File: src/rtl/fwd_scoreboard_pkg.sv
// Shared types and constants for the forwarding scoreboard and its per-port lookup.
package fwd_scoreboard_pkg;

    // Select value that means "take the register-file read data".
    localparam int SEL_RF = 0;

    // Per-entry status record. rd/data widths follow the module parameters, so they are kept beside it.
    typedef struct packed {
        logic valid;
        logic dvld;
    } entry_flags_t;

    function automatic int sel_bits(input int depth);
        return $clog2(depth + 1);
    endfunction

endpackage

File: src/rtl/fwd_lookup.sv
// Priority match of one operand address against the in-flight producer entries.
module fwd_lookup
    import fwd_scoreboard_pkg::*;
#(
    parameter int WIDTH  = 32,
    parameter int ADDR_W = 5,
    parameter int DEPTH  = 3,
    parameter int SW     = 2
) (
    input  logic [ADDR_W-1:0]       addr_i,
    input  logic [WIDTH-1:0]        rf_data_i,
    input  logic [DEPTH-1:0]        vld_i,
    input  logic [DEPTH-1:0]        dvld_i,
    input  logic [DEPTH*ADDR_W-1:0] rd_i,
    input  logic [DEPTH*WIDTH-1:0]  data_i,
    output logic [WIDTH-1:0]        data_o,
    output logic [SW-1:0]           sel_o,
    output logic                    stall_o
);

    // Scan oldest to youngest so the youngest match overwrites any older one.
    always_comb begin
        data_o  = rf_data_i;
        sel_o   = SW'(SEL_RF);
        stall_o = 1'b0;
        if (addr_i != '0) begin
            for (int k = DEPTH - 1; k >= 0; k--) begin
                if (vld_i[k] && (rd_i[k*ADDR_W +: ADDR_W] == addr_i)) begin
                    data_o  = data_i[k*WIDTH +: WIDTH];
                    sel_o   = SW'(k + 1);
                    stall_o = ~dvld_i[k];
                end
            end
        end
    end

endmodule

File: src/rtl/fwd_scoreboard.sv
// Tracks in-flight producer results and forwards them to NRD operand read ports.
module fwd_scoreboard
    import fwd_scoreboard_pkg::*;
#(
    parameter int WIDTH  = 32,
    parameter int ADDR_W = 5,
    parameter int DEPTH  = 3,
    parameter int NRD    = 2
) (
    input  logic                                clk_i,
    input  logic                                rst_i,
    input  logic                                advance_i,
    input  logic                                flush_i,
    input  logic                                iss_vld_i,
    input  logic [ADDR_W-1:0]                   iss_rd_i,
    input  logic [WIDTH-1:0]                    iss_data_i,
    input  logic                                iss_dvld_i,
    input  logic                                fill_vld_i,
    input  logic [$clog2(DEPTH)-1:0]            fill_stage_i,
    input  logic [WIDTH-1:0]                    fill_data_i,
    input  logic [NRD*ADDR_W-1:0]               rd_addr_i,
    input  logic [NRD*WIDTH-1:0]                rd_data_i,
    output logic [NRD*WIDTH-1:0]                fw_data_o,
    output logic [NRD*$clog2(DEPTH+1)-1:0]      fw_sel_o,
    output logic                                stall_o
);

    localparam int FSW = $clog2(DEPTH);
    localparam int SW  = sel_bits(DEPTH);

    entry_flags_t [DEPTH-1:0]             flags_q, flags_d;
    logic         [DEPTH-1:0][ADDR_W-1:0] rd_q, rd_d;
    logic         [DEPTH-1:0][WIDTH-1:0]  data_q, data_d;

    logic [DEPTH-1:0] vld_vec;
    logic [DEPTH-1:0] dvld_vec;
    logic [NRD-1:0]   port_stall;

    always_comb begin
        flags_d = flags_q;
        rd_d    = rd_q;
        data_d  = data_q;

        if (advance_i) begin
            for (int k = 1; k < DEPTH; k++) begin
                flags_d[k] = flags_q[k-1];
                rd_d[k]    = rd_q[k-1];
                data_d[k]  = data_q[k-1];
            end
            flags_d[0].valid = iss_vld_i && (iss_rd_i != '0);
            flags_d[0].dvld  = iss_dvld_i;
            rd_d[0]          = iss_rd_i;
            data_d[0]        = iss_data_i;
        end

        // The fill names a pre-clock entry; on advance it lands where that entry moves to.
        if (fill_vld_i) begin
            if (!advance_i) begin
                for (int k = 0; k < DEPTH; k++) begin
                    if ((fill_stage_i == FSW'(k)) && flags_q[k].valid) begin
                        data_d[k]       = fill_data_i;
                        flags_d[k].dvld = 1'b1;
                    end
                end
            end else begin
                for (int k = 1; k < DEPTH; k++) begin
                    if ((fill_stage_i == FSW'(k - 1)) && flags_q[k-1].valid) begin
                        data_d[k]       = fill_data_i;
                        flags_d[k].dvld = 1'b1;
                    end
                end
            end
        end

        if (flush_i) begin
            for (int k = 0; k < DEPTH; k++) begin
                flags_d[k].valid = 1'b0;
            end
        end
    end

    always_ff @(posedge clk_i or negedge rst_i) begin
        if (!rst_i) begin
            flags_q <= '0;
        end else begin
            flags_q <= flags_d;
        end
    end

    // Payload is qualified by the valid flags, so it carries no reset.
    always_ff @(posedge clk_i) begin
        rd_q   <= rd_d;
        data_q <= data_d;
    end

    genvar gi;
    generate
        for (gi = 0; gi < DEPTH; gi++) begin : g_flags
            assign vld_vec[gi]  = flags_q[gi].valid;
            assign dvld_vec[gi] = flags_q[gi].dvld;
        end

        for (gi = 0; gi < NRD; gi++) begin : g_port
            fwd_lookup #(
                .WIDTH  (WIDTH),
                .ADDR_W (ADDR_W),
                .DEPTH  (DEPTH),
                .SW     (SW)
            ) u_lookup (
                .addr_i    (rd_addr_i[gi*ADDR_W +: ADDR_W]),
                .rf_data_i (rd_data_i[gi*WIDTH +: WIDTH]),
                .vld_i     (vld_vec),
                .dvld_i    (dvld_vec),
                .rd_i      (rd_q),
                .data_i    (data_q),
                .data_o    (fw_data_o[gi*WIDTH +: WIDTH]),
                .sel_o     (fw_sel_o[gi*SW +: SW]),
                .stall_o   (port_stall[gi])
            );
        end
    endgenerate

    assign stall_o = |port_stall;

endmodule

File: config.mk
export PLATFORM = ihp-sg13g2
export DESIGN_NAME = fwd_scoreboard
export DESIGN_NICKNAME = d
export VERILOG_FILES = /design/src/rtl/fwd_scoreboard_pkg.sv /design/src/rtl/fwd_lookup.sv /design/src/rtl/fwd_scoreboard.sv
export SDC_FILE = /design/constraint.sdc
export NUM_CORES = 1
export LEC_CHECK = 0
export ABC_AREA = 1
export BUFFER_PORTS_ARGS = -buffer_cell sg13g2_buf_2
export CORE_ASPECT_RATIO = 1.4
export CORE_UTILIZATION = 55
export CTS_BUF_LIST = sg13g2_buf_8
export DETAILED_ROUTE_END_ITERATION = 10
export GPL_TIMING_DRIVEN = 0
export PLACE_DENSITY = 0.92
export SKIP_CTS_REPAIR_TIMING = 1
export SLEW_MARGIN = 30
export SYNTH_ARGS = -nofsm -noshare
export SYNTH_HDL_FRONTEND = slang
export SYNTH_SLANG_ARGS = --single-unit
File: constraint.sdc
create_clock -name clk_i -period 2.4 [get_ports clk_i]
set_clock_uncertainty 0.2 [all_clocks]
set_input_delay 0.12 -clock clk_i [delete_from_list [all_inputs] [get_ports clk_i]]
set_output_delay 0.12 -clock clk_i [all_outputs]
set_load 0.005 [all_outputs]
==> flow_summary.toml, run 1 <==
[outcome]
outcome = "complete, but fails checks"
violations = "fanout limit, setup timing"

[setup_path]
path_common_cell = "buf_1"
crit_path_start_kind = "primary input"
crit-reg2reg-capture = "data_q[29]$_DFF_P_"
rrSetupSlack_ns = 0.05
crit_family = "buffers and inverters"
slowest_stage = "dlygate4sd3_1"
r2r_start = "flags_q[1]$_DFFE_PN0P_"
end_kind = "register"
required_ns = 2.39
path_cells = "buf_2, buf_4, buf_1, buf_4, buf_1, buf_4, buf_1, buf_2, buf_1, a22oi_1, o21ai_1, dlygate4sd3_1"
cp_num_buf_inv = 10
arrival_ns = 2.51
path_max_fanout = 8
critPathMaxStageDelay_ns = 0.40
reg2regPathDepth = 10
path_class = "primary input to register"

[logic_synthesis]
synth-seq-cells = 117
yosysWarnings = 1
synth_cell_types = 34
synth_cells = 1535
syn_area_um2 = 17800
yosysSeqAreaShare_pct = 32.1
synth_mux_area_share_pct = 0.916
synth_xor_xnor_area_share_pct = 1.47
synth_compound_area_share_pct = 23.1
yosys.area_share.simple_pct = 29.3
synth.avg_cell_area_um2 = 11.6
ys.flop_type = "dfrbpq_1"
synth_comb_area_leader = "simple AND/OR/NAND/NOR gates"

[global_route]
grt_usage_pct = 19.6
grt_overflow_total = 0
grt_max_degree = 17
grt_pass1_wl_um = 97500
grt_pass1_vias = 12200
grt_antenna_before_repair = 0

[final_layout]
post-route-util_pct = 76.7
drive_above_1_share_pct = 18.6
diodes = 0
nets = 2261
final_common_cell = "nand2_1"
syn2layout_area_growth_pct = 35.6
mostFrequentLayoutCells = "nand2_1, buf_2, o21ai_1"

[floorplanning]
core_um2 = 31500
num_io_pins = 221
dieArea_um2 = 46400
rows = 55
initial_core_util_pct = 56.5
die_x_um = 187
tapCellCount = 0
fp.dieH_um = 248

[route]
vias = 14400
drt-pass1-iter-count = 5
wl_um = 74000
post_drt_wl_per_cell_um = 35.0
antenna_left = 0
drt_iter0_drc = 2070
via_per_inst = 6.81
drc = 0

[clock_tree]
cts_max_level = 5
cts_tree = "done"
clock_latency_ns = 0.31
cts_root_buf = "buf_8"
cts_sinks = 117
clk_pin_slew_ns = 0.03
numCtsBuffers = 49
cts.path.max_buffers = 3

[hold_path]
hold_path.class = "primary input to register"
min_delay_path_depth = 5
min_to = "data_q[51]$_DFF_P_"
hp-start = "advance_i"

[pwr]
power_density_nw_per_um2 = 265
p_leak_nw = 662
ir_worst_vdd_v = 0.00749
total_power_mw = 6.41

[sta]
drv_slew = 0
setup_viol = 7
hold_viol = 0
drv_fanout = 1
layout_min_cycle_time_ns = 2.52
worst_pin_slew_ns = 0.400
slew_headroom_pct = 84.1
fin_ws_ns = -0.122
tns_ns = -0.438
finalCritPeriodShare_pct = 105
hold-worst-slack_ns = 0.00456
fmaxAchievable_mhz = 396

[place]
dpl.hpwl_um = 55100
port_buffers = 215
gp_congestion = 0.608

[run]
max_cap_viol_count = 0
how the worst max path moves through the flow:
stage | start | end | cells after the start
5_1_grt | advance_i | data_q[0]$_DFF_P_ | 12
4_1_cts | rd_q[1]$_DFFE_PP_ | fw_data_o[40] | 13
3_3_place_gp | rd_q[4]$_DFFE_PP_ | fw_data_o[40] | 11
6_report | advance_i | data_q[7]$_DFF_P_ | 12
3_5_place_dp | advance_i | rd_q[2]$_DFFE_PP_ | 11
2_1_floorplan | rd_q[0]$_DFFE_PP_ | fw_data_o[10] | 11
routing by layer:
metal,vias to the layer above,part of all wire [%],global-route usage (%),wire length (um)
Metal2,6290,38,43.7,27900
Metal5,-,2.3,0.542,1670
Metal4,211,23,8.73,16900
Metal3,1766,37,27.6,27500
Metal1,6159,-,-,-
where the power goes:
group / internal [mW] / total (mW) / switching [mW]
clock network: 1.51 / 2.30 / 0.793
logic: 0.472 / 1.08 / 0.612
registers: 2.90 / 3.03 / 0.131
cell families after synthesis:
family / after synthesis
mux: 9
simple gates: 668
flops: 117
buf+inv: 289
xor+xnor: 18
other cells: 1
compound gates: 433
cell type report:
type                    count  area [um2]
multi-input cells        1128        9770
fillers                  1374        7360
flip-flops and latches    117        5730
repair buffers            413        4330
plain buffers             110        1310
clock buffers              49        1160
inverters                 179        1020
tie cells                 111         806
clock inverters            11        59.9
per-stage QoR:
stage | setup WS [ns] | instance area, um2 | cells
finish | -0.122 | 24200 | 2118
CTS | -0.0881 | 22500 | 2016
global route | -0.0453 | 24200 | 2118
detailed placement | -0.126 | 21300 | 1956
global placement | 0.718 | 20600 | 1860
floorplan | 1.09 | 18600 | 1645
flip-flops by register name, indices dropped and copies added (netlist names):
name / count
data_q: 96
dvld_vec: 3
flags_q: 3
rd_q: 15
cell usage after synthesis, types with 2 or more instances:
cell	instances	share of area (%)
mux2_1	9	0.92
inv_1	162	4.9
inv_4	3	0.18
nor3_1	3	0.15
a221oi_1	3	0.24
xnor2_1	10	0.81
nand3_1	70	3.6
inv_2	14	0.57
nor2_1	164	6.7
buf_1	29	1.2
buf_8	13	1.7
nand2b_1	26	1.3
a22oi_1	89	5.4
buf_2	47	2.4
nand2_1	352	14
nor2b_1	17	0.87
o21ai_1	191	9.7
and2_1	4	0.20
nor3_2	3	0.27
nand3b_1	8	0.57
dfrbpq_1	117	32
xor2_1	8	0.65
a21oi_1	146	7.4
nor2_2	8	0.49
nand2_2	9	0.55
buf_16	2	0.51
buf_4	19	1.5
a21o_1	3	0.21
worst reg2reg max path: stages, from the launching register on:
cell and delay (ns):
dfrbpq_1 0.21, inv_2 0.06, nor3_2 0.32, nand2_2 0.17
inv_4 0.12, nor2_1 0.11, inv_1 0.11, buf_2 0.15
buf_1 0.30, o21ai_1 0.10, dlygate4sd3_1 0.39
(Power assumes the default switching activity.)
==> run 2: changes to the inputs <==
==> constraint.sdc (replaced) <==
create_clock -name clk_i -period 2.4 [get_ports clk_i]
set_clock_uncertainty 0.2 [all_clocks]
set_input_delay 0.48 -clock clk_i [delete_from_list [all_inputs] [get_ports clk_i]]
set_output_delay 0.48 -clock clk_i [all_outputs]
set_load 0.005 [all_outputs]
==> run 2 against run 1 <==
Effect of this change:
- the run still ends with fanout limit, setup timing unresolved
- first-iteration DRC count is 6.1% lower
- global-route usage stayed put
- critical endpoint is now fw_data_o[33]
- wire length is 1.3% lower
- sequential power hardly changed
- via count is 2.1% lower
- cell count is 3.3% lower
- largest cell class unchanged
- die area stayed put
==> flow_summary.toml, run 2 (synthesis gave the netlist of run 1 again) <==
[floorplanning]
initial_core_util_pct = 56.5
tapCellCount = 0
core_um2 = 31500
num_io_pins = 221
rows = 55
die_x_um = 187
dieArea_um2 = 46400
fp.dieH_um = 248

[route]
antenna_left = 0
post_drt_wl_per_cell_um = 35.7
via_per_inst = 6.90
drc = 0
drt-metal2-wl_um = 27100
drt-pass1-iter-count = 5
wl_metal3_um = 27300
wl_um = 73100
vias = 14100
wl_metal4_um = 17200
drt_iter0_drc = 1944

[sta]
slew_headroom_pct = 83.7
setup_viol = 10
layout_min_cycle_time_ns = 2.51
finalCritPeriodShare_pct = 105
fmaxAchievable_mhz = 398
tns_ns = -0.298
hold_viol = 0
drv_slew = 0
fin_ws_ns = -0.112
worst_pin_slew_ns = 0.408
grt_setup_unrepaired = "yes"
drv_fanout = 1
hold-worst-slack_ns = 0.0895

[clock_tree]
numCtsBuffers = 49
clk_pin_slew_ns = 0.02
cts.path.max_buffers = 3
cts_root_buf = "buf_8"
clock_latency_ns = 0.31
cts_tree = "done"
cts_sinks = 117
cts_max_level = 5

[global_route]
grt_pass1_vias = 12200
grt_antenna_before_repair = 0
grt_usage_pct = 19.6
grt_pass1_wl_um = 97500
grt_max_degree = 17
grt_overflow_total = 0

[final_layout]
layout.cells.non_filler = 2048
final_common_cell = "nand2_1"
top_register = "data_q"
post-route-util_pct = 74.5
drive_above_1_share_pct = 22.8
nets = 2191
reg_top3 = "data_q: 96 flops, rd_q: 15 flops"
largest_reg_flops = 96
diodes = 0
design_area_um2 = 23500
syn2layout_area_growth_pct = 31.8
mostFrequentLayoutCells = "nand2_1, buf_2, o21ai_1"

[setup_path]
end_kind = "output pin"
arrival_ns = 1.83
path_max_fanout = 7
path_class = "primary input to output pin"
crit_path_start_kind = "primary input"
required_ns = 1.72

[run]
max_cap_viol_count = 0

[pwr]
p_seq_share_pct = 48.1
p_comb_share_pct = 15.8
clkPwrFrac_pct = 36.1
internal_power_mw = 4.80
power_density_nw_per_um2 = 268
swShare_pct = 23.9
p_leak_nw = 691
ir_worst_vdd_v = 0.00794
p_sw_mw = 1.51
total_power_mw = 6.31

[place]
dpl.hpwl_um = 55100
port_buffers = 215
place_ws_ns = -0.486
gp_congestion = 0.608
dp_cells = 1956
dpl_cell_area_um2 = 21300

[outcome]
violations = "fanout limit, setup timing"
outcome = "complete, but fails checks"

[hold_path]
hold_path.class = "register to register"
run 2: final cells by class:
type                            instances  area (um2)
Inverter                              179        1030
Fill cell                            1439        8030
Buffer                                109        1430
Timing Repair Buffer                  344        3420
Sequential cell                       117        5750
Multi-Input combinational cell       1128        9860
Clock inverter                         11        59.9
Tie cell                              111         806
Clock buffer                           49        1160
run 2: path summary, 6_finish.rpt:
kind                                             start                     end  slack (ns)  cells after the start
worst max-delay path                      rd_addr_i[7]           fw_data_o[33]       -0.11                     13
worst min-delay path                data_q[93]$_DFF_P_      data_q[93]$_DFF_P_        0.09                      2
worst max register to register  flags_q[3]$_DFFE_PN0P_      data_q[54]$_DFF_P_        0.26                     10
worst min register to register      data_q[93]$_DFF_P_      data_q[93]$_DFF_P_        0.09                      2
max in group asynchronous                        rst_i  flags_q[5]$_DFFE_PN0P_        1.74                      1
min in group asynchronous                        rst_i  flags_q[3]$_DFFE_PN0P_        0.23                      1
run 2: metal layers:
layer   GRT usage (%)  vias up  part of all wire (%)
Metal4           8.73      197                    24
Metal5          0.542        -                   2.0
Metal1              -     6016                     -
Metal2           43.7     6190                    37
Metal3           27.6     1727                    37
run 2: critical path: stages:
cell and delay (ns):
buf_4 0.08, xor2_1 0.17, nor2b_2 0.07, nor2b_2 0.10, buf_8 0.09, nor2_2 0.14
buf_16 0.12, buf_1 0.11, nand2_1 0.12, nand2_1 0.06, nand2_1 0.08, nor2b_1 0.11
buf_2 0.08
run 2: power by group through the flow:
stage               Clock (mW)  Combinational, mW  Sequential, mW
floorplan                    0              0.544            2.99
global placement             0              0.833            3.02
detailed placement           0              0.900            3.03
CTS                       2.24              0.908            3.02
global route              2.36               1.07            3.05
finish                    2.28              0.997            3.03
==> run 3: changes to the inputs <==
--- a/config.mk
+++ b/config.mk
@@ -13,6 +13,7 @@
 export DETAILED_ROUTE_END_ITERATION = 10
 export GPL_TIMING_DRIVEN = 0
 export PLACE_DENSITY = 0.92
+export SETUP_SLACK_MARGIN = 0.02
 export SKIP_CTS_REPAIR_TIMING = 1
 export SLEW_MARGIN = 30
 export SYNTH_ARGS = -nofsm -noshare
==> run 3 against run 2 <==
Effect of this change:
- the flow still finishes with violations (fanout limit, setup timing)
- critical path depth increased by 3
- sequential cell count stayed put
- worst hold slack is essentially flat
- maximum frequency increased by 3.0%
- critical endpoint is now fw_data_o[59]
- combinational power about the same
- largest cell class unchanged
==> flow_summary.toml, run 3 (synthesis gave the netlist of run 1 again) <==
[outcome]
outcome = "complete, but fails checks"
violations = "fanout limit, setup timing"

[pwr]
power_density_nw_per_um2 = 268
ir_worst_vdd_v = 0.00663
p_leak_nw = 687

[route]
antenna_left = 0
vias = 14100
drt_iter0_drc = 2001
wl_um = 74100
via_per_inst = 6.87
drc = 0
post_drt_wl_per_cell_um = 36.1
drt-pass1-iter-count = 5

[sta]
fin_ws_ns = -0.0380
setup_viol = 8
drv_fanout = 1
tns_ns = -0.141
drv_slew = 0
grt_setup_unrepaired = "yes"
hold_viol = 0
slew_headroom_pct = 84.4
worst_pin_slew_ns = 0.392
fmaxAchievable_mhz = 410
hold-worst-slack_ns = 0.0897
finalCritPeriodShare_pct = 102
layout_min_cycle_time_ns = 2.44

[clock_tree]
numCtsBuffers = 49
cts_tree = "done"
clock_latency_ns = 0.31
clk_pin_slew_ns = 0.02
cts_root_buf = "buf_8"
cts_max_level = 5
cts_sinks = 117
cts.path.max_buffers = 3

[setup_path]
rrSetupSlack_ns = 0.33
path_class = "register to output pin"
required_ns = 1.72
arrival_ns = 1.76
path_max_fanout = 8
end_kind = "output pin"
crit_path_start_kind = "register"

[global_route]
grt_usage_pct = 19.6
grt_antenna_before_repair = 0
grt_max_degree = 17
grt_pass1_vias = 12200
grt_pass1_wl_um = 97500
grt_overflow_total = 0

[place]
dpl.hpwl_um = 55100
gp_congestion = 0.608
port_buffers = 215

[hold_path]
hold_path.class = "register to register"

[run]
max_cap_viol_count = 0

[final_layout]
fillers = 1411
nets = 2198
syn2layout_area_growth_pct = 32.9
top_register = "data_q"
final_common_cell = "nand2_1"
reg_top3 = "data_q: 96 flops, rd_q: 15 flops"
mostFrequentLayoutCells = "nand2_1, buf_2, o21ai_1"
seq_area_um2 = 5760
largest_reg_flops = 96
multi_input_area_um2 = 9880
drive_above_1_share_pct = 23.1
diodes = 0

[floorplanning]
tapCellCount = 0
die_x_um = 187
rows = 55
dieArea_um2 = 46400
initial_core_util_pct = 56.5
core_um2 = 31500
num_io_pins = 221
fp.dieH_um = 248
run 3: cell types whose count changed in the layout (fill, tap and decap cells not counted), moves of 2 or more:
cell / previous run / this run
buf_8: 83 / 86
dfrbpq_2: 10 / 13
dfrbpq_1: 107 / 104
buf_2: 265 / 262
buf_1: 112 / 118
buf_16: 7 / 9
run 3: final timing paths:
check | start | endpoint | depth (start not counted)
max in group asynchronous | rst_i | flags_q[5]$_DFFE_PN0P_ | 1
min in group asynchronous | rst_i | dvld_vec[1]$_DFF_PN0_ | 1
worst max register to register | flags_q[3]$_DFFE_PN0P_ | data_q[54]$_DFF_P_ | 10
worst min register to register | data_q[93]$_DFF_P_ | data_q[93]$_DFF_P_ | 2
worst max-delay path | rd_q[13]$_DFFE_PP_ | fw_data_o[59] | 16
worst min-delay path | data_q[93]$_DFF_P_ | data_q[93]$_DFF_P_ | 2
run 3: power by group:
part	internal, mW	switching, mW	total, mW
Sequential	2.90	0.134	3.04
Combinational	0.396	0.611	1.01
Clock	1.51	0.793	2.30
Total	4.80	1.54	6.34
run 3: per-stage QoR:
stage                     cells  util (%)  setup WS (ns)  area, um2  total power [mW]
after floorplan            1645         -          0.420      18600              3.54
after global placement     1860      65.3     -0.0000847      20600              3.86
after detailed placement   1956      67.5         -0.486      21300              3.93
after CTS                  2016      71.3         -0.466      22500              6.16
after global routing       2055      75.1         -0.118      23700              6.50
final                      2055      75.1        -0.0380      23700              6.34
run 3: critical path, stage by stage (launching register included):
cell	delay, ns
dfrbpq_2	0.20
inv_2	0.05
nor2_1	0.05
nor2_1	0.11
nand2_2	0.10
nor2_2	0.08
nand2_2	0.08
nor2_2	0.11
buf_8	0.11
buf_16	0.08
buf_16	0.08
buf_16	0.08
nand2_2	0.05
nand2_2	0.03
nand2_1	0.06
nor2b_2	0.10
buf_2	0.08
run 3: metal layers:
metal	track usage (%)	wire (um)
Metal2	43.7	27400
Metal3	27.6	27600
Metal4	8.73	17700
Metal5	0.542	1450
run 3: final cells by class:
class | instances | area share [%]
Clock buffer | 49 | 4.88
Timing Repair Buffer | 350 | 14.9
Sequential cell | 117 | 24.3
Buffer | 110 | 6.23
Tie cell | 111 | 3.40
Multi-Input combinational cell | 1128 | 41.7
Inverter | 179 | 4.35
Clock inverter | 11 | 0.253
